This design was run with a modified .lib file in place of the original IHP SG13G2 PDK's. Gate delays, capacitances and power were changed (see the excerpt below), so these are not the results of the original IHP SG13G2. The PDK's .lef, .gds and wire RC files are unchanged.

File: src/rtl/vga_glyph_fetch_if.sv
// Read-side bus to the text buffer and font memory, both with 1-cycle registered reads.
// Signal names follow the pixel generator's point of view.
interface vga_glyph_fetch_if #(
  parameter int unsigned TEXT_ADDR_WIDTH = 12,
  parameter int unsigned FONT_ADDR_WIDTH = 11
);
  logic [TEXT_ADDR_WIDTH-1:0] text_addr_o;
  logic [7:0]                 text_data_i;
  logic [FONT_ADDR_WIDTH-1:0] font_addr_o;
  logic [0:7]                 font_data_i;  // bit 0 is the leftmost pixel

  modport master (
    output text_addr_o, font_addr_o,
    input  text_data_i, font_data_i
  );

  modport slave (
    input  text_addr_o, font_addr_o,
    output text_data_i, font_data_i
  );
endinterface

File: src/rtl/vga_glyph_fetch.sv
// Text-mode pixel generator: coordinates -> text cell -> glyph row -> 1-bit pixel,
// with a blinking inverse-video cursor. Fixed 5-cycle latency, no stalls.
module vga_glyph_fetch #(
  parameter int unsigned COLS            = 80,
  parameter int unsigned ROWS            = 30,
  parameter int unsigned TEXT_ADDR_WIDTH = 12,
  parameter int unsigned FONT_ADDR_WIDTH = 11,
  parameter int unsigned BLINK_FRAMES    = 30
) (
  input  logic                     clk_i,
  input  logic                     rst_i,
  input  logic [9:0]               hcount_i,
  input  logic [9:0]               vcount_i,
  input  logic                     active_i,
  vga_glyph_fetch_if.master        mem,
  input  logic                     cursor_en_i,
  input  logic [6:0]               cursor_col_i,
  input  logic [4:0]               cursor_row_i,
  output logic                     pixel_o,
  output logic                     active_o
);

  localparam int unsigned CNT_W = (BLINK_FRAMES > 1) ? $clog2(BLINK_FRAMES) : 1;

  typedef struct packed {
    logic       v;
    logic [2:0] x;
    logic [3:0] y;
    logic       hit;
  } stage_t;

  // st_q[0..3] hold the sideband leaving S1..S4
  stage_t st_q [4];
  stage_t st_d [4];

  logic [TEXT_ADDR_WIDTH-1:0] text_addr_q, text_addr_d;
  logic [FONT_ADDR_WIDTH-1:0] font_addr_q, font_addr_d;
  logic [0:7]                 shreg_q, shreg_d;
  logic                       pixel_q, pixel_d;
  logic                       active_q, active_d;
  logic [CNT_W-1:0]           frame_cnt_q, frame_cnt_d;
  logic                       blink_q, blink_d;

  logic [4:0]                 row;
  logic [6:0]                 col;
  logic [TEXT_ADDR_WIDTH-1:0] row_base;
  logic                       cursor_hit;
  logic                       frame_start;
  logic                       load;
  logic                       pix_bit;
  logic                       unused_ok;

  assign row = vcount_i[8:4];
  assign col = hcount_i[9:3];

  if (COLS == 80) begin : g_mul80
    assign row_base = TEXT_ADDR_WIDTH'({row, 6'b0}) + TEXT_ADDR_WIDTH'({row, 4'b0});
  end else begin : g_mul
    assign row_base = TEXT_ADDR_WIDTH'(row * COLS);
  end

  assign cursor_hit  = cursor_en_i & (col == cursor_col_i) & (row == cursor_row_i)
                     & (32'(row) < ROWS);
  assign frame_start = active_i & (hcount_i == '0) & (vcount_i == '0);
  assign unused_ok   = ^{mem.text_data_i[7], vcount_i[9]};

  always_comb begin
    text_addr_d = active_i ? (row_base + TEXT_ADDR_WIDTH'(col)) : text_addr_q;

    st_d[0].v   = active_i;
    st_d[0].x   = hcount_i[2:0];
    st_d[0].y   = vcount_i[3:0];
    st_d[0].hit = cursor_hit;
    st_d[1]     = st_q[0];
    st_d[2]     = st_q[1];
    st_d[3]     = st_q[2];

    font_addr_d = st_q[1].v ? FONT_ADDR_WIDTH'({mem.text_data_i[6:0], st_q[1].y})
                            : font_addr_q;

    // Reload on x==0 or when the previous output cycle was blank, so a line
    // starting mid-character still picks the right bit from the fresh row.
    load     = (st_q[3].x == 3'd0) | ~active_q;
    pix_bit  = load ? mem.font_data_i[st_q[3].x] : shreg_q[st_q[3].x];
    shreg_d  = load ? mem.font_data_i : shreg_q;
    pixel_d  = st_q[3].v & (pix_bit ^ (st_q[3].hit & blink_q));
    active_d = st_q[3].v;

    frame_cnt_d = frame_cnt_q;
    blink_d     = blink_q;
    if (frame_start) begin
      if (frame_cnt_q == CNT_W'(BLINK_FRAMES - 1)) begin
        frame_cnt_d = '0;
        blink_d     = ~blink_q;
      end else begin
        frame_cnt_d = frame_cnt_q + CNT_W'(1);
      end
    end
  end

  always_ff @(posedge clk_i) begin
    if (rst_i) begin
      for (int unsigned i = 0; i < 4; i++) st_q[i] <= '0;
      text_addr_q <= '0;
      font_addr_q <= '0;
      shreg_q     <= '0;
      pixel_q     <= 1'b0;
      active_q    <= 1'b0;
      frame_cnt_q <= '0;
      blink_q     <= 1'b1;
    end else begin
      st_q        <= st_d;
      text_addr_q <= text_addr_d;
      font_addr_q <= font_addr_d;
      shreg_q     <= shreg_d;
      pixel_q     <= pixel_d;
      active_q    <= active_d;
      frame_cnt_q <= frame_cnt_d;
      blink_q     <= blink_d;
    end
  end

  assign mem.text_addr_o = text_addr_q;
  assign mem.font_addr_o = font_addr_q;
  assign pixel_o         = pixel_q;
  assign active_o        = active_q;

endmodule

File: src/flat_wrapper.sv
// flat-port wrapper written by rule: the top's interface ports become plain ports
module vga_glyph_fetch_flat 
#(
  parameter int unsigned COLS            = 80,
  parameter int unsigned ROWS            = 30,
  parameter int unsigned TEXT_ADDR_WIDTH = 12,
  parameter int unsigned FONT_ADDR_WIDTH = 11,
  parameter int unsigned BLINK_FRAMES    = 30
)
  (clk_i, rst_i, hcount_i, vcount_i, active_i, cursor_en_i, cursor_col_i, cursor_row_i, pixel_o, active_o, mem_text_addr_o, mem_font_addr_o, mem_text_data_i, mem_font_data_i);
  vga_glyph_fetch_if #(.TEXT_ADDR_WIDTH(TEXT_ADDR_WIDTH), .FONT_ADDR_WIDTH(FONT_ADDR_WIDTH)) mem_i ();
  input  logic clk_i;
  input  logic rst_i;
  input  logic [9:0] hcount_i;
  input  logic [9:0] vcount_i;
  input  logic active_i;
  input  logic cursor_en_i;
  input  logic [6:0] cursor_col_i;
  input  logic [4:0] cursor_row_i;
  output logic pixel_o;
  output logic active_o;
  output wire logic [$bits(mem_i.text_addr_o)-1:0] mem_text_addr_o;
  output wire logic [$bits(mem_i.font_addr_o)-1:0] mem_font_addr_o;
  input wire logic [$bits(mem_i.text_data_i)-1:0] mem_text_data_i;
  input wire logic [$bits(mem_i.font_data_i)-1:0] mem_font_data_i;
  assign mem_text_addr_o = mem_i.text_addr_o;
  assign mem_font_addr_o = mem_i.font_addr_o;
  assign mem_i.text_data_i = mem_text_data_i;
  assign mem_i.font_data_i = mem_font_data_i;
  vga_glyph_fetch #(.COLS(COLS), .ROWS(ROWS), .TEXT_ADDR_WIDTH(TEXT_ADDR_WIDTH), .FONT_ADDR_WIDTH(FONT_ADDR_WIDTH), .BLINK_FRAMES(BLINK_FRAMES)) u_core (.clk_i(clk_i), .rst_i(rst_i), .hcount_i(hcount_i), .vcount_i(vcount_i), .active_i(active_i), .mem(mem_i), .cursor_en_i(cursor_en_i), .cursor_col_i(cursor_col_i), .cursor_row_i(cursor_row_i), .pixel_o(pixel_o), .active_o(active_o));
endmodule
File: config.mk
export PLATFORM = ihp-sg13g2
export DESIGN_NAME = vga_glyph_fetch_flat
export DESIGN_NICKNAME = d
export VERILOG_FILES = /design/src/rtl/vga_glyph_fetch_if.sv /design/src/rtl/vga_glyph_fetch.sv /design/src/flat_wrapper.sv
export SDC_FILE = /design/constraint.sdc
export NUM_CORES = 1
export LEC_CHECK = 0
export BUFFER_PORTS_ARGS = -buffer_cell sg13g2_buf_2
export CAP_MARGIN = 30
export CORE_ASPECT_RATIO = 1.75
export CORE_MARGIN = 22
export CORE_UTILIZATION = 41
export CTS_CLUSTER_SIZE = 5
export DETAILED_ROUTE_END_ITERATION = 10
export LIB_FILES = /design/modified/sg13g2_stdcell_typ_1p20V_25C.lib
export SLEW_MARGIN = 20
export SYNTH_ARGS = -nofsm -noshare
export SYNTH_HDL_FRONTEND = slang
export SYNTH_SLANG_ARGS = --single-unit
File: constraint.sdc
create_clock -name clk_i -period 1.6 [get_ports clk_i]
set_clock_uncertainty 0.1 [all_clocks]
set_input_delay 0.16 -clock clk_i [delete_from_list [all_inputs] [get_ports clk_i]]
set_output_delay 0.16 -clock clk_i [all_outputs]
set_load 0.005 [all_outputs]
File: ihp-sg13g2_excerpts/config.mk
# Excerpt of ihp-sg13g2/config.mk
# A value set with ?= is a default, which the design's own settings replace.
export DONT_USE_CELLS += \
sg13g2_lgcp_1 \
sg13g2_sighold \
sg13g2_slgcp_1 \
sg13g2_dfrbp_2
export CORE_MARGIN ?= 17.5
export PLACE_DENSITY ?= 0.65
export MIN_ROUTING_LAYER    ?= Metal2
export MAX_ROUTING_LAYER    ?= Metal5
File: ihp-sg13g2_excerpts/tech.lef
# Excerpt of ihp-sg13g2/lef/sg13g2_tech.lef
LAYER Metal1
  TYPE ROUTING ;
  DIRECTION HORIZONTAL ;
  PITCH 0.42 ;
  WIDTH 0.16 ;
END Metal1
LAYER Metal2
  TYPE ROUTING ;
  DIRECTION VERTICAL ;
  PITCH 0.48 ;
  WIDTH 0.20 ;
END Metal2
LAYER Metal3
  TYPE ROUTING ;
  DIRECTION HORIZONTAL ;
  PITCH 0.42 ;
  WIDTH 0.20 ;
END Metal3
LAYER Metal4
  TYPE ROUTING ;
  DIRECTION VERTICAL ;
  PITCH 0.48 ;
  WIDTH 0.20 ;
END Metal4
LAYER Metal5
  TYPE ROUTING ;
  DIRECTION HORIZONTAL ;
  PITCH 0.42 ;
  WIDTH 0.20 ;
END Metal5
# Excerpt of ihp-sg13g2/lef/sg13g2_stdcell.lef
SITE CoreSite
  CLASS CORE ;
  SIZE 0.48 BY 3.78 ;
END CoreSite
File: ihp-sg13g2_excerpts/setRC.tcl
# Excerpt of ihp-sg13g2/setRC.tcl
# kohm/um and pF/um, for estimates until the routed wires are extracted.
set_layer_rc -layer Metal2 -resistance 2.53519E-03 -capacitance 1.69121E-04
set_layer_rc -layer Metal3 -resistance 1.54329E-03 -capacitance 1.82832E-04
set_layer_rc -layer Metal4 -resistance 6.31424E-04 -capacitance 1.66454E-04
set_layer_rc -layer Metal5 -resistance 6.84051E-04 -capacitance 8.57431E-05
set_wire_rc -signal -resistance 2.07259E-03 -capacitance 1.73072E-04
set_wire_rc -clock -resistance 2.48603E-03 -capacitance 1.44812E-04
File: ihp-sg13g2_excerpts/modified/cells.lib
/* modified .lib (not the original values) */
/* An excerpt, not the whole library; the values are the modified ones that the flow read. It holds,
   for a selection of cell families, the type with the most total area after synthesis of run 1.
   Some cells of the worst setup path after layout of run 1 are included. Some of that path's arcs
   have their delay table, with only the index points near the path's slews and loads. Of an arc's
   conditions, only those that set its delay on the path are kept. The other tables are samples, cut
   to their first index points. Everything else is left out. */
/* /design/modified/sg13g2_stdcell_typ_1p20V_25C.lib (modified) */
library (sg13g2_stdcell_typ_1p20V_25C) {
  delay_model : table_lookup;
  capacitive_load_unit (1,pf);
  leakage_power_unit : "1pW";
  time_unit : "1ns";
  voltage_unit : "1V";
  input_threshold_pct_fall : 50;
  input_threshold_pct_rise : 50;
  nom_voltage : 1.2;
  output_threshold_pct_fall : 50;
  output_threshold_pct_rise : 50;
  slew_lower_threshold_pct_fall : 20;
  slew_lower_threshold_pct_rise : 20;
  slew_upper_threshold_pct_fall : 80;
  slew_upper_threshold_pct_rise : 80;
  power_lut_template (POWER_7x7ds1) {
    variable_1 : input_transition_time;
    variable_2 : total_output_net_capacitance;
  }
  lu_table_template (TIMING_DELAY_7x7ds1) {
    variable_1 : input_net_transition;
    variable_2 : total_output_net_capacitance;
  }
  power_lut_template (passive_POWER_7x1ds1) {
    variable_1 : input_transition_time;
  }
  cell (sg13g2_a21o_1) {
    area : 12.7008;
    pin (X) {
      direction : "output";
      function : "((A1*A2)+B1)";
      timing () {
        related_pin : "A1";
        timing_sense : positive_unate;
        timing_type : combinational;
        when : "!B1";
        cell_fall (TIMING_DELAY_7x7ds1) {
          index_1 ("0.0186, 0.0966, 0.174, 0.3294");
          index_2 ("0.001, 0.0234");
          values ( \
            "0.091111, 0.154113", \
            "0.120695, 0.184368", \
            "0.140583, 0.206", \
            "0.169541, 0.23858" \
          );
        }
      }
    }
    pin (A1) {
      direction : "input";
      capacitance : 0.00290781;
      rise_capacitance : 0.00289968;
      fall_capacitance : 0.00291595;
    }
    pin (A2) {
      direction : "input";
      capacitance : 0.00300385;
      rise_capacitance : 0.00305099;
      fall_capacitance : 0.00295671;
    }
    pin (B1) {
      direction : "input";
      capacitance : 0.00281584;
      rise_capacitance : 0.00288468;
      fall_capacitance : 0.00274702;
    }
  }
  cell (sg13g2_a21oi_1) {
    area : 9.072;
    cell_leakage_power : 95.0159;
    pin (Y) {
      direction : "output";
      function : "!((A1*A2)+B1)";
      internal_power () {
        related_pin : "B1";
        rise_power (POWER_7x7ds1) {
          index_1 ("0.0186, 0.0966");
          index_2 ("0.001, 0.0234, 0.039");
          values ( \
            "0.00282212, 0.00338519, 0.00333325", \
            "0.00274732, 0.00307201, 0.00313245" \
          );
        }
      }
    }
    pin (A1) {
      direction : "input";
      capacitance : 0.00322489;
      rise_capacitance : 0.00319493;
      fall_capacitance : 0.00325485;
    }
    pin (A2) {
      direction : "input";
      capacitance : 0.00326295;
      rise_capacitance : 0.00331253;
      fall_capacitance : 0.00321338;
    }
    pin (B1) {
      direction : "input";
      capacitance : 0.00307977;
      rise_capacitance : 0.00315522;
      fall_capacitance : 0.00300434;
    }
  }
  cell (sg13g2_a21oi_2) {
    area : 14.5152;
    pin (Y) {
      direction : "output";
      function : "!((A1*A2)+B1)";
      timing () {
        related_pin : "A2";
        timing_sense : negative_unate;
        timing_type : combinational;
        cell_rise (TIMING_DELAY_7x7ds1) {
          index_1 ("0.0186, 0.0966");
          index_2 ("0.001, 0.0468");
          values ( \
            "0.0504854, 0.183866", \
            "0.0777631, 0.216667" \
          );
        }
      }
    }
    pin (A1) {
      direction : "input";
      capacitance : 0.00621995;
      rise_capacitance : 0.00616118;
      fall_capacitance : 0.00627872;
    }
    pin (A2) {
      direction : "input";
      capacitance : 0.0065059;
      rise_capacitance : 0.00660336;
      fall_capacitance : 0.00640844;
    }
    pin (B1) {
      direction : "input";
      capacitance : 0.00603492;
      rise_capacitance : 0.00618637;
      fall_capacitance : 0.00588346;
    }
  }
  cell (sg13g2_a221oi_1) {
    area : 14.5152;
    pin (Y) {
      direction : "output";
      function : "!((A1*A2)+(B1*B2)+C1)";
      timing () {
        related_pin : "A2";
        timing_sense : negative_unate;
        timing_type : combinational;
        when : "(A1 * B1 * !B2 * !C1)";
        cell_rise (TIMING_DELAY_7x7ds1) {
          index_1 ("0.0186, 0.0966, 0.174");
          index_2 ("0.001, 0.0234");
          values ( \
            "0.117435, 0.315096", \
            "0.147399, 0.346305", \
            "0.167756, 0.36949" \
          );
        }
      }
    }
    pin (A1) {
      direction : "input";
      capacitance : 0.00317421;
      rise_capacitance : 0.00314714;
      fall_capacitance : 0.00320128;
    }
    pin (A2) {
      direction : "input";
      capacitance : 0.00321264;
      rise_capacitance : 0.00326431;
      fall_capacitance : 0.00316098;
    }
    pin (B1) {
      direction : "input";
      capacitance : 0.00312925;
      rise_capacitance : 0.00312034;
      fall_capacitance : 0.00313815;
    }
    pin (B2) {
      direction : "input";
      capacitance : 0.00323203;
      rise_capacitance : 0.00330122;
      fall_capacitance : 0.00316286;
    }
    pin (C1) {
      direction : "input";
      capacitance : 0.00305581;
      rise_capacitance : 0.00313871;
      fall_capacitance : 0.00297292;
    }
  }
  cell (sg13g2_and2_1) {
    area : 9.072;
    cell_leakage_power : 236.689;
    pin (X) {
      direction : "output";
      function : "(A*B)";
      timing () {
        related_pin : "A";
        timing_sense : positive_unate;
        timing_type : combinational;
        cell_rise (TIMING_DELAY_7x7ds1) {
          index_1 ("0.0186, 0.0966");
          index_2 ("0.001, 0.0234, 0.039");
          values ( \
            "0.0609937, 0.124275, 0.164482", \
            "0.0906082, 0.154785, 0.194922" \
          );
        }
      }
    }
    pin (A) {
      direction : "input";
      capacitance : 0.00330533;
      rise_capacitance : 0.00330768;
      fall_capacitance : 0.00330296;
    }
    pin (B) {
      direction : "input";
      capacitance : 0.00329696;
      rise_capacitance : 0.00336635;
      fall_capacitance : 0.00322756;
    }
  }
  cell (sg13g2_buf_1) {
    area : 7.2576;
    cell_leakage_power : 138.999;
    pin (X) {
      direction : "output";
      function : "A";
    }
    pin (A) {
      direction : "input";
      capacitance : 0.00307821;
      rise_capacitance : 0.00311811;
      fall_capacitance : 0.00303831;
    }
  }
  cell (sg13g2_buf_8) {
    area : 23.5872;
    pin (X) {
      direction : "output";
      function : "A";
      timing () {
        related_pin : "A";
        timing_sense : positive_unate;
        timing_type : combinational;
        cell_rise (TIMING_DELAY_7x7ds1) {
          index_1 ("0.0186, 0.0966");
          index_2 ("0.001, 0.1872");
          values ( \
            "0.0664858, 0.153166", \
            "0.111477, 0.199557" \
          );
        }
      }
    }
    pin (A) {
      direction : "input";
      capacitance : 0.0116495;
      rise_capacitance : 0.011844;
      fall_capacitance : 0.0114549;
    }
  }
  cell (sg13g2_dfrbpq_1) {
    area : 48.9888;
    cell_leakage_power : 908.718;
    pin (Q) {
      direction : "output";
      function : "IQ";
      timing () {
        related_pin : "CLK";
        timing_sense : non_unate;
        timing_type : rising_edge;
        cell_rise (TIMING_DELAY_7x7ds1) {
          index_1 ("0.0186, 0.0966");
          index_2 ("0.001, 0.0234");
          values ( \
            "0.167254, 0.237065", \
            "0.207455, 0.277881" \
          );
        }
      }
    }
    pin (CLK) {
      direction : "input";
      capacitance : 0.00365598;
      rise_capacitance : 0.00391954;
      fall_capacitance : 0.00334848;
      internal_power () {
        rise_power (passive_POWER_7x1ds1) {
          index_1 ("0.0186, 0.0966");
          values ( \
            "0.013919, 0.0134322" \
          );
        }
      }
    }
    pin (D) {
      direction : "input";
      capacitance : 0.0018739;
      rise_capacitance : 0.00186058;
      fall_capacitance : 0.00188723;
    }
    pin (RESET_B) {
      direction : "input";
      capacitance : 0.00671439;
      rise_capacitance : 0.0067275;
      fall_capacitance : 0.00670346;
    }
    ff (IQ,IQN) {
      clear : "RESET_B'";
      clocked_on : "CLK";
      next_state : "D";
    }
  }
  cell (sg13g2_dlygate4sd3_1) {
    area : 16.3296;
    pin (X) {
      direction : "output";
      function : "A";
      timing () {
        related_pin : "A";
        timing_sense : positive_unate;
        timing_type : combinational;
        cell_rise (TIMING_DELAY_7x7ds1) {
          index_1 ("0.0186, 0.0966");
          index_2 ("0.001, 0.0234");
          values ( \
            "0.410611, 0.503316", \
            "0.458946, 0.551697" \
          );
        }
      }
    }
    pin (A) {
      direction : "input";
      capacitance : 0.00204238;
      rise_capacitance : 0.0020171;
      fall_capacitance : 0.00206768;
    }
  }
  cell (sg13g2_inv_1) {
    area : 5.4432;
    cell_leakage_power : 70.5636;
    pin (Y) {
      direction : "output";
      function : "!(A)";
      timing () {
        related_pin : "A";
        timing_sense : negative_unate;
        timing_type : combinational;
        cell_rise (TIMING_DELAY_7x7ds1) {
          index_1 ("0.0186, 0.0966");
          index_2 ("0.001, 0.0234, 0.039");
          values ( \
            "0.027968, 0.11546, 0.174266", \
            "0.0541734, 0.173235, 0.234385" \
          );
        }
      }
    }
    pin (A) {
      direction : "input";
      capacitance : 0.0028101;
      rise_capacitance : 0.00286082;
      fall_capacitance : 0.0027594;
    }
  }
  cell (sg13g2_mux2_1) {
    area : 18.144;
    cell_leakage_power : 364.582;
    pin (X) {
      direction : "output";
      function : "(!S*A0)+(S*A1)";
      timing () {
        related_pin : "A0";
        timing_sense : positive_unate;
        timing_type : combinational;
        cell_rise (TIMING_DELAY_7x7ds1) {
          index_1 ("0.0186, 0.0966");
          index_2 ("0.001, 0.0234");
          values ( \
            "0.0699862, 0.132546", \
            "0.101446, 0.1643" \
          );
        }
      }
    }
    pin (A0) {
      direction : "input";
      capacitance : 0.00272494;
      rise_capacitance : 0.00276655;
      fall_capacitance : 0.00268332;
    }
    pin (A1) {
      direction : "input";
      capacitance : 0.00282692;
      rise_capacitance : 0.00286836;
      fall_capacitance : 0.00278547;
    }
    pin (S) {
      direction : "input";
      capacitance : 0.0049493;
      rise_capacitance : 0.00499466;
      fall_capacitance : 0.00490395;
    }
  }
  cell (sg13g2_nand2_1) {
    area : 7.2576;
    cell_leakage_power : 100.745;
    pin (Y) {
      direction : "output";
      function : "!(A*B)";
      timing () {
        related_pin : "A";
        timing_sense : negative_unate;
        timing_type : combinational;
        cell_rise (TIMING_DELAY_7x7ds1) {
          index_1 ("0.0186, 0.0966, 0.174");
          index_2 ("0.001, 0.0234, 0.039");
          values ( \
            "0.0245354, 0.0938091, 0.140504", \
            "0.047202, 0.139874, 0.188234", \
            "0.0585136, 0.176373, 0.230509" \
          );
        }
      }
    }
    pin (A) {
      direction : "input";
      capacitance : 0.00303023;
      rise_capacitance : 0.00307402;
      fall_capacitance : 0.00298643;
    }
    pin (B) {
      direction : "input";
      capacitance : 0.00312703;
      rise_capacitance : 0.00325083;
      fall_capacitance : 0.00300321;
    }
  }
  cell (sg13g2_nor2b_1) {
    area : 9.072;
    cell_leakage_power : 128.955;
    pin (Y) {
      direction : "output";
      function : "!(A+!B_N)";
      timing () {
        related_pin : "A";
        timing_sense : negative_unate;
        timing_type : combinational;
        cell_rise (TIMING_DELAY_7x7ds1) {
          index_1 ("0.0186, 0.0966, 0.174");
          index_2 ("0.001, 0.0234, 0.039");
          values ( \
            "0.0303769, 0.144556, 0.2221", \
            "0.0500985, 0.17489, 0.252533", \
            "0.06073, 0.20365, 0.282518" \
          );
        }
      }
      internal_power () {
        related_pin : "B_N";
        rise_power (POWER_7x7ds1) {
          index_1 ("0.0186, 0.0966");
          index_2 ("0.001, 0.0234, 0.039");
          values ( \
            "0.00410389, 0.00426121, 0.00424997", \
            "0.00401018, 0.00421155, 0.00429966" \
          );
        }
      }
    }
    pin (A) {
      direction : "input";
      capacitance : 0.00368358;
      rise_capacitance : 0.0037767;
      fall_capacitance : 0.00359047;
    }
    pin (B_N) {
      direction : "input";
      capacitance : 0.00285507;
      rise_capacitance : 0.00289312;
      fall_capacitance : 0.00281703;
    }
  }
  cell (sg13g2_o21ai_1) {
    area : 9.072;
    cell_leakage_power : 211.489;
    pin (Y) {
      direction : "output";
      function : "!((A1+A2)*B1)";
      timing () {
        related_pin : "A1";
        timing_sense : negative_unate;
        timing_type : combinational;
        cell_fall (TIMING_DELAY_7x7ds1) {
          index_1 ("0.0966, 0.174, 0.3294");
          index_2 ("0.001, 0.0234");
          values ( \
            "0.118604, 0.286019", \
            "0.145615, 0.334203", \
            "0.180581, 0.412369" \
          );
        }
      }
    }
    pin (A1) {
      direction : "input";
      capacitance : 0.003911;
      rise_capacitance : 0.00401845;
      fall_capacitance : 0.00380355;
    }
    pin (A2) {
      direction : "input";
      capacitance : 0.0038751;
      rise_capacitance : 0.00409195;
      fall_capacitance : 0.00365825;
    }
    pin (B1) {
      direction : "input";
      capacitance : 0.00372317;
      rise_capacitance : 0.00382756;
      fall_capacitance : 0.00361878;
    }
  }
  cell (sg13g2_or4_1) {
    area : 14.5152;
    cell_leakage_power : 215.95;
    pin (X) {
      direction : "output";
      function : "(A+B+C+D)";
      timing () {
        related_pin : "B";
        timing_sense : positive_unate;
        timing_type : combinational;
        cell_fall (TIMING_DELAY_7x7ds1) {
          index_1 ("0.0186, 0.0966, 0.174");
          index_2 ("0.001, 0.0234, 0.039");
          values ( \
            "0.248415, 0.367513, 0.424008", \
            "0.284756, 0.404069, 0.460812", \
            "0.31189, 0.432039, 0.489104" \
          );
        }
      }
    }
    pin (A) {
      direction : "input";
      capacitance : 0.00357123;
      rise_capacitance : 0.00358941;
      fall_capacitance : 0.00355306;
    }
    pin (B) {
      direction : "input";
      capacitance : 0.00344607;
      rise_capacitance : 0.00349451;
      fall_capacitance : 0.00339764;
    }
    pin (C) {
      direction : "input";
      capacitance : 0.00340086;
      rise_capacitance : 0.00347121;
      fall_capacitance : 0.00333052;
    }
    pin (D) {
      direction : "input";
      capacitance : 0.00328756;
      rise_capacitance : 0.00343147;
      fall_capacitance : 0.00314365;
    }
  }
  cell (sg13g2_tiehi) {
    area : 7.2576;
    cell_leakage_power : 48.1949;
    pin (L_HI) {
      direction : "output";
      function : "1";
    }
  }
  cell (sg13g2_xor2_1) {
    area : 14.5152;
    cell_leakage_power : 223.629;
    pin (X) {
      direction : "output";
      function : "(A^B)";
      timing () {
        related_pin : "A";
        timing_sense : non_unate;
        timing_type : combinational;
        cell_rise (TIMING_DELAY_7x7ds1) {
          index_1 ("0.0186, 0.0966, 0.174");
          index_2 ("0.001, 0.0234");
          values ( \
            "0.0645988, 0.209734", \
            "0.0960736, 0.246144", \
            "0.115335, 0.276793" \
          );
        }
      }
    }
    pin (A) {
      direction : "input";
      capacitance : 0.00856045;
      rise_capacitance : 0.00866234;
      fall_capacitance : 0.00845855;
    }
    pin (B) {
      direction : "input";
      capacitance : 0.00765206;
      rise_capacitance : 0.00777299;
      fall_capacitance : 0.00753113;
    }
  }
}
# results with the modified .lib
== Use of the excerpt's cells after synthesis of run 1 ==
Cells by type
  dfrbpq_1: number 66, total area 3233.3 sq um
  nor2b_1: number 32, total area 290.3 sq um
  a21oi_1: number 30, total area 272.2 sq um
  xor2_1: number 16, total area 232.2 sq um
  nand2_1: number 31, total area 225.0 sq um
  mux2_1: number 10, total area 181.4 sq um
  o21ai_1: number 18, total area 163.3 sq um
  buf_1: number 12, total area 87.1 sq um
  and2_1: number 9, total area 81.6 sq um
  a221oi_1: number 5, total area 72.6 sq um
  buf_8: number 3, total area 70.8 sq um
  inv_1: number 8, total area 43.5 sq um
  a21oi_2: number 2, total area 29.0 sq um
  or4_1: number 2, total area 29.0 sq um
  a21o_1: number 2, total area 25.4 sq um
  tiehi: number 1, total area 7.3 sq um
  types not in the excerpt (20): number 88, total area 959.7 sq um
  all cells: number 335, total area 6003.8 sq um

== Slew, load and delay along the final worst setup path of run 1 ==
Extracted parasitics: loads include the wires, and delays are computed at the effective capacitance, not at the whole load.
Launch
  path kind: input -> register
  input arrival: 0.1600 ns
Arcs
  dlygate4sd3_1: pins A to X, edge in and out rise to rise, input wire delay 0.0000 ns, input transition 0.0001 ns, fanout 1, load capacitance 0.0121 pF, cell delay 0.4449 ns
  buf_8: pins A to X, edge in and out rise to rise, input wire delay 0.0000 ns, input transition 0.0805 ns, fanout 6, load capacitance 0.0437 pF, cell delay 0.1221 ns
  a21oi_2: pins A2 to Y, edge in and out rise to fall, input wire delay 0.0007 ns, input transition 0.0431 ns, fanout 2, load capacitance 0.0098 pF, cell delay 0.0680 ns
  or4_1: pins B to X, edge in and out fall to fall, input wire delay 0.0001 ns, input transition 0.0638 ns, fanout 2, load capacitance 0.0122 pF, cell delay 0.3287 ns
  a221oi_1: pins A2 to Y, edge in and out fall to rise, input wire delay 0.0002 ns, input transition 0.0966 ns, fanout 1, load capacitance 0.0120 pF, cell delay 0.2447 ns
  o21ai_1: pins A1 to Y, edge in and out rise to fall, input wire delay 0.0002 ns, input transition 0.2076 ns, fanout 1, load capacitance 0.0041 pF, cell delay 0.1807 ns
  a21o_1: pins A1 to X, edge in and out fall to fall, input wire delay 0.0000 ns, input transition 0.1047 ns, fanout 1, load capacitance 0.0078 pF, cell delay 0.1421 ns
  a21oi_2: pins A2 to Y, edge in and out fall to rise, input wire delay 0.0001 ns, input transition 0.0404 ns, fanout 1, load capacitance 0.0034 pF, cell delay 0.0650 ns
End of the path
  data arrival time: 1.7577 ns
  data required time: 1.7889 ns
  slack: 0.0312 ns

# results with the modified .lib
==> impl_metrics.toml, run 1 <==
[status]
status = "finished with violations"
violations = "fanout limit"

[setup_path]
required_ps = 1790
arrival_ps = 1760
path_class = "in2reg"
critPathLaunchType = "input pin"
reg2regPathDepth = 6
cp-end-kind = "flop"
crit_fanout = 6

[detailed_routing]
ant_nets = 0
vias = 2865
via_per_inst = 5.10
drc = 0
drt_wl_total_mm = 12.3
avgRoutedWirePerCell_um = 21.9
drt_iter0_markers = 132
dr.pass1.iters = 4

[placement]
gp_congestion = 0.545
placed_area_um2 = 7260
hpwl_mm = 9.55
dp_cells = 494
numPortBuffers = 75

[floorplanning]
dieHeight_um = 204
tap_cells = 0
dieArea_um2 = 27600
start_util_pct = 41.5
ios = 77
core_um2 = 14500
die_w_um = 135
fp-row-count = 42

[cts]
cts_tree = "done"
clkSinkCount = 66
htreeDepth = 4
clk_latency_ps = 420
cts.clk_slew.worst_paths_ps = 40
cts.path.max_buffers = 2
cts_buffers = 17
cts-root-buf = "buf_8"

[synthesis]
synth_top_cells_by_area = "dfrbpq_1 (54%), nor2b_1 (4.8%), a21oi_1 (4.5%)"
synth_cell_type_count = 36
syn_avg_cell_area_um2 = 17.9
seq_area_frac_synth_pct = 53.9
synth.largest_area_cell = "dfrbpq_1"
ys.flop_type = "dfrbpq_1"
yosysWarnings = 1
synth_cells = 335
synth-seq-cells = 66
synthesis.area_um2 = 6000
yosysTopAreaCellShare_pct = 53.9

[finish]
finalNetCount = 602
instances_no_fill = 562
final_core_util_pct = 60.4
drive_gt1_share_pct = 21.5
area_growth_pct = 45.7
antenna_cells = 0
final_cell_area_um2 = 8750

[worst_hold_path]
hold_path.class = "in2reg"
min_path_cells = 4

[sta]
worstMarginPinSlew_ps = 274
hold_viol = 0
rsz0062_at_grt = "no"
setup_viol = 0
drv_fanout = 1
slew_headroom_pct = 89.1
fin_crit_sh_pct = 98.1
max_freq_mhz = 637
maxSlewViolCount = 0
tns_ps = 0
fin_crit_ps = 1570

[global_route]
grt_pass1_wl_mm = 19.0
grt_max_degree = 17
grt.overflow.total = 0
antenna_found_initial = 0
grt_pass1_vias = 2867
grtUsageTotal_pct = 6.44

[flow_run]
cap_violations = 0

[power_and_ir_drop]
p_total_w = 0.00662
p_leak_nw = 418
max-vdd-ir-drop_uv = 4770
power_density_nw_per_um2 = 757
==> metrics by stage <==
step	setup slack [ps]	hold WS, ps
3_5_place_dp	39.8	155
4_1_cts	67.8	26.8
3_3_place_gp	67.9	156
5_1_grt	5.25	55.4
2_1_floorplan	318	146
6_report	31.1	41.5
==> registers in the layout (all words and copies together) (netlist names) <==
signal,cells
u_core.active_d,1
u_core.active_o,1
u_core.blink_q,1
u_core.frame_cnt_q,5
u_core.mem.font_addr_o,11
u_core.mem.text_addr_o,12
u_core.pixel_o,1
u_core.shreg_q,7
u_core.st_d,23
u_core.st_q,4
==> synth_stat cells (5+ instances only) <==
cell type and count:
nor4_1 8, dfrbpq_1 66, nand2b_1 16, nor2_1 16
a221oi_1 5, xnor2_1 6, nor3_1 9, o21ai_1 18
mux2_1 10, nand2_1 31, buf_1 12, nand3_1 8
inv_1 8, xor2_1 16, nor2b_1 32, a21oi_1 30
and2_1 9
==> cell type report <==
cell class              instances  area (um2)
clock buffers                  31         876
fillers                       754        5730
inverters                      10        58.1
multi-input cells             239        2510
flip-flops and latches         66        3230
tie cells                      66         479
repair buffers                150        1590
==> timing repair <==
| action | in CTS | in global routing |
|---|---|---|
| resized for setup | 0 | 3 |
| hold buffers | 36 | 0 |
| endpoints found under the setup margin | 0 | 2 |
| setup buffers | 0 | 1 |
| hold endpoints to repair | 32 | 0 |
==> critical path, cell delays in order <==
cell	delay [ps]
dlygate4sd3_1	440
buf_8	120
a21oi_2	70
or4_1	330
a221oi_1	240
o21ai_1	180
a21o_1	140
a21oi_2	70
==> layer usage <==
metal,vias to the layer above,wire [um],track usage [%]
Metal5,-,0,0
Metal1,1577,-,-
Metal2,1211,7300,18.3
Metal4,0,407,0.237
Metal3,77,4570,8.35
==> layout by cell type (no fill, tap or decap), types with 3 or more instances in the layout <==
cell and n:
buf_2 94, dfrbpq_1 66, tiehi 66, dlygate4sd3_1 36, nor2b_1 32, buf_1 32, nand2_1 31, a21oi_1 30
o21ai_1 18, nor2_1 16, xor2_1 16, nand2b_1 16, buf_16 16, mux2_1 10, nor3_1 9, and2_1 9
nor4_1 8, inv_1 8, nand3_1 8, xnor2_1 6, a221oi_1 5, nand4_1 3, nand3b_1 3, mux4_1 3
buf_8 3
==> cell families (layout without fill, tap and decap cells) <==
logic type,after synthesis,after routing,synth area share [%]
multiplexers,13,13,4.93
flip-flops,66,66,53.9
buffers and inverters,29,191,4.29
AND/OR/NAND/NOR,145,145,21.8
other,1,66,0.121
AO/OA/AOI/OAI,59,59,9.73
XOR/XNOR,22,22,5.32
==> worst paths after layout <==
path / slack [ps] / end / start
min: 40 / u_core.mem.text_addr_o[2] / hcount_i[5]
max: 30 / u_core.mem.text_addr_o[9] / hcount_i[7]
max reg2reg: 280 / u_core.pixel_o / u_core.st_q[5]
min reg2reg: 160 / u_core.st_d[0] / u_core.st_d[9]
==> power by group <==
group / switching, W / internal (W)
clock network: 0.000753 / 0.00252
logic: 0.000188 / 0.000251
registers: 0.0000182 / 0.00288
Power figures use the tool's default switching activity.
==> run 2: changes to the inputs <==
SETUP_SLACK_MARGIN = 0.2   (was not set)
SLEW_MARGIN = 30   (was 20)
# results with the modified .lib
==> impl_metrics.toml, run 2 (same netlist as run 1, synthesis figures left out) <==
[status]
status = "finished with violations"
violations = "fanout limit"

[sta]
tns_ps = 0
rsz0062_at_grt = "no"
fin_crit_ps = 1300
setup_viol = 0
fin_crit_sh_pct = 81.6
maxSlewViolCount = 0
drv_fanout = 1
worstMarginPinSlew_ps = 264
max_freq_mhz = 766
hold_viol = 0
slew_headroom_pct = 89.5

[setup_path]
crit_fanout = 6
cp-end-kind = "flop"
critPathLaunchType = "flop"
reg2regPathDepth = 6
timing.rr.start = "u_core.st_q[7]"
rrSetupSlack_ps = 300
r2r_end = "u_core.pixel_o"
crit_path_end = "u_core.pixel_o"
path_class = "reg2reg"
crit_start = "u_core.st_q[7]"
arrival_ps = 1500
required_ps = 1800

[finish]
fillers = 751
antenna_cells = 0
largest_reg_flops = 23
finalNetCount = 606
layout_commonest_cell = "buf_2"
drive_gt1_share_pct = 21.6
layout.cells.most_common_list = "buf_2 (94), tiehi (66), dfrbpq_1 (65)"
instances_no_fill = 566
area_growth_pct = 46.7
final_cell_area_um2 = 8810

[global_route]
grtUsagemetal2_pct = 18.3
grtUsagemetal4_pct = 0.254
grt_pass1_wl_mm = 19.0
grt.overflow.total = 0
grtUsagemetal3_pct = 8.39
busiest_layer = "Metal2"
antenna_found_initial = 0
grtUsageTotal_pct = 6.44
grt_pass1_vias = 2896
grt_max_degree = 17

[worst_hold_path]
hold_path.startpoint = "hcount_i[4]"
hold_path.class = "in2reg"

[cts]
cts_tree = "done"
cts-root-buf = "buf_8"
clk_latency_ps = 420
cts_buffers = 17
htreeDepth = 4
clkSinkCount = 66
cts.path.max_buffers = 2
cts.clk_slew.worst_paths_ps = 40

[floorplanning]
core_um2 = 14500
die_w_um = 135
tap_cells = 0
dieHeight_um = 204
start_util_pct = 41.5
dieArea_um2 = 27600
fp-row-count = 42
ios = 77

[power_and_ir_drop]
p_leak_nw = 416
max-vdd-ir-drop_uv = 4060
power_density_nw_per_um2 = 752

[placement]
placed_area_um2 = 7260
dp_cells = 494
hpwl_mm = 9.55
gp_congestion = 0.545
numPortBuffers = 75

[detailed_routing]
drc = 0
avgRoutedWirePerCell_um = 21.9
vias = 2886
via_per_inst = 5.10
dr.pass1.iters = 4
drt_wl_total_mm = 12.4
ant_nets = 0
drt_iter0_markers = 130

[flow_run]
cap_violations = 0
[run 2: cell types whose count changed in the layout (fill, tap and decap cells not counted)]
| cell | delta |
|---|---|
| buf_1 | +1 |
| buf_8 | -1 |
| dfrbpq_1 | -1 |
| dfrbpq_2 | +1 |
| dlygate4sd2_1 | +1 |
| dlygate4sd3_1 | +3 |
| nor4_1 | -1 |
| nor4_2 | +1 |
[run 2: final cells by class]
cell class	instances	area [um2]	area share (%)
Sequential cell	66	3240	36.7
Multi-Input combinational cell	239	2520	28.6
Timing Repair Buffer	154	1640	18.6
Clock buffer	31	876	9.95
Tie cell	66	479	5.44
Inverter	10	58.1	0.659
[run 2: power breakdown]
| part | internal [W] | switching [W] |
|---|---|---|
| clock network | 0.00252 | 0.000753 |
| logic | 0.000255 | 0.000189 |
| registers | 0.00288 | 0.0000180 |
[run 2: what timing repair did]
action	CTS	global route
hold buffers	40	0
gates resized for setup	0	3
endpoints found under the setup margin	0	4
hold endpoints to repair	32	0
setup buffers	0	1
[run 2: worst min-delay path by stage]
stage	endpoint	slack [ps]	cells past startpoint
final	u_core.st_d[18]	20	4
after global placement	u_core.st_d[11]	160	1
after detailed placement	u_core.st_d[14]	160	1
after global routing	u_core.st_d[18]	30	4
after CTS	u_core.st_d[18]	9	4
after floorplan	u_core.st_d[19]	150	1
[run 2: per-stage QoR]
step                      hold WS, ps  utilization, %  setup WS [ps]  total power [W]
after global routing             28.2            60.8            201          0.00678
final                            23.4            60.8            295          0.00662
after floorplan                   146               -            318          0.00314
after CTS                        8.64            60.7            213          0.00666
after detailed placement          155            50.1           39.8          0.00329
after global placement            156            50.1           67.9          0.00328
[run 2: critical path, cell delays in order, from the launching register on]
cell and delay [ps]:
dfrbpq_1 300, mux2_1 180, mux2_1 100, o21ai_1 150, a22oi_1 140, xnor2_1 130, and2_1 80
[run 2: metal layers]
metal   up-vias  routed length [um]
Metal3       59                4620
Metal5        -                   0
Metal1     1583                   -
Metal4        0                 407
Metal2     1244                7390
==> run 3: changes to the inputs <==
clock period = 1.3 ns   (was 1.6 ns; I/O delays follow)
# results with the modified .lib
==> impl_metrics.toml, run 3 (same netlist as run 1, synthesis figures left out) <==
[global_route]
grt_max_degree = 17
grtUsageTotal_pct = 6.79
grt_pass1_vias = 3051
antenna_found_initial = 0
grt.overflow.total = 0
grt_pass1_wl_mm = 20.1

[detailed_routing]
drt_iter0_markers = 202
vias = 3094
drt_wl_total_mm = 13.2
avgRoutedWirePerCell_um = 22.1
drc = 0
via_per_inst = 5.17
ant_nets = 0
dr.pass1.iters = 4

[cts]
cts-root-buf = "buf_8"
clkSinkCount = 66
clk_latency_ps = 420
cts.path.max_buffers = 2
cts_buffers = 17
htreeDepth = 4
cts_tree = "done"
cts.clk_slew.worst_paths_ps = 40

[floorplanning]
die_w_um = 135
ios = 77
dieArea_um2 = 27600
start_util_pct = 41.5
tap_cells = 0
dieHeight_um = 204
fp-row-count = 42
core_um2 = 14500

[placement]
numPortBuffers = 75
pre_cts_ws_ps = -219
gp_congestion = 0.561
hpwl_mm = 10.2

[setup_path]
required_ps = 1480
crit_slowest_cell = "dlygate4sd3_1"
rrSetupSlack_ps = 70
r2r_end = "u_core.pixel_o"
arrival_ps = 1430
cp_num_cells = 7
timing.rr.start = "u_core.st_q[5]"
crit_start = "vcount_i[3]"
path_buf_inv = 2
crit_path_end = "u_core.frame_cnt_q[3]"
crit_fanout = 6
cp-end-kind = "flop"
path_class = "in2reg"
crit_chain = "buf_2 > dlygate4sd3_1 > nor4_2 > and3_2 > nand2_2 > o21ai_1 > a21oi_1"
critPathLaunchType = "input pin"
cp_top_family = "buffers and inverters"
critPathMaxStageDelay_ps = 470
reg2regPathDepth = 6

[status]
status = "finished with violations"
violations = "fanout limit"

[finish]
largest_reg_flops = 23
area_growth_pct = 52.7
antenna_cells = 0
layout_commonest_cell = "buf_2"
drive_gt1_share_pct = 22.7
fillers = 725
layout.cells.most_common_list = "buf_2 (93), tiehi (66), dfrbpq_1 (64)"
finalNetCount = 639

[power_and_ir_drop]
seqPwrFrac_pct = 43.7
combPwrFrac_pct = 7.3
switchingPower_w = 0.00117
power_switching_share_pct = 14.3
p_int_w = 0.00701
power_density_nw_per_um2 = 892
p_clk_share_pct = 49.0
max-vdd-ir-drop_uv = 10300
p_leak_nw = 405
p_total_w = 0.00818

[sta]
setup_viol = 0
setup_slack_ps = 50.0
fin_crit_sh_pct = 96.2
fin_crit_ps = 1250
max_freq_mhz = 800
maxSlewViolCount = 0
rsz0062_at_grt = "yes"
slew_headroom_pct = 88.6
hold_viol = 0
worstMarginPinSlew_ps = 286
drv_fanout = 1

[worst_hold_path]
hold_path.class = "in2reg"

[flow_run]
cap_violations = 0
-- run 3: what timing repair did --
item	CTS	global route
hold buffers	38	3
pin swaps	1	15
endpoints found under the hold margin	29	4
resized for setup	0	13
setup buffers	1	5
setup endpoints to repair	1	16
-- run 3: routing by layer --
layer	share of wire [%]	up-vias	routed length, um	track usage [%]
Metal5	0	-	0	0
Metal3	36	120	4720	8.62
Metal1	-	1657	-	-
Metal4	7.0	0	932	0.710
Metal2	57	1317	7570	19.1
-- run 3: layout make-up --
class                           instances  area [um2]  share of cell area, %
Clock buffer                           31         876                   9.56
Inverter                               10        59.9                  0.653
Timing Repair Buffer                  187        1990                   21.7
Multi-Input combinational cell        239        2530                   27.5
Tie cell                               66         479                   5.22
Sequential cell                        66        3240                   35.3
-- run 3: how the worst min path moves through the flow --
| stage | start | end | slack [ps] | cells after the start |
|---|---|---|---|---|
| after floorplan | vcount_i[0] | u_core.st_d[19] | 120 | 1 |
| after global placement | u_core.st_d[6] | u_core.st_q[6] | 160 | 1 |
| after detailed placement | u_core.st_d[24] | u_core.st_d[15] | 160 | 1 |
| after CTS | hcount_i[3] | u_core.mem.text_addr_o[0] | -140 | 3 |
| after global routing | hcount_i[3] | u_core.st_d[18] | 20 | 4 |
| final | rst_i | u_core.st_d[15] | 0.1 | 3 |
-- run 3: per-stage QoR --
| stage | utilization (%) | instance area, um2 | TNS (ps) | hold WS (ps) | cells |
|---|---|---|---|---|---|
| 6_report | 63.3 | 9170 | 0 | 0.128 | 599 |
| 5_1_grt | 63.3 | 9170 | -33.2 | 23.6 | 599 |
| 4_1_cts | 62.2 | 9000 | 0 | -135 | 592 |
| 3_5_place_dp | 51.8 | 7500 | -1110 | 155 | 522 |
| 3_3_place_gp | 51.8 | 7500 | -732 | 156 | 522 |
| 2_1_floorplan | - | 6550 | 0 | 116 | 400 |
-- run 3: power by group through the flow --
stage          Clock [W]  Combinational (W)  Sequential [W]
4_1_cts          0.00408           0.000569         0.00357
2_1_floorplan          0           0.000265         0.00361
5_1_grt          0.00415           0.000646         0.00358
3_3_place_gp           0           0.000463         0.00361
3_5_place_dp           0           0.000469         0.00361
6_report         0.00401           0.000601         0.00357
-- run 3: worst register-to-register path: cells and delay by family (launching register included) --
family | cells | stage delay (ps)
XOR/XNOR | 1 | 110
AO/OA/AOI/OAI | 2 | 220
flip-flops | 1 | 260
AND/OR/NAND/NOR | 2 | 190
multiplexers | 1 | 230
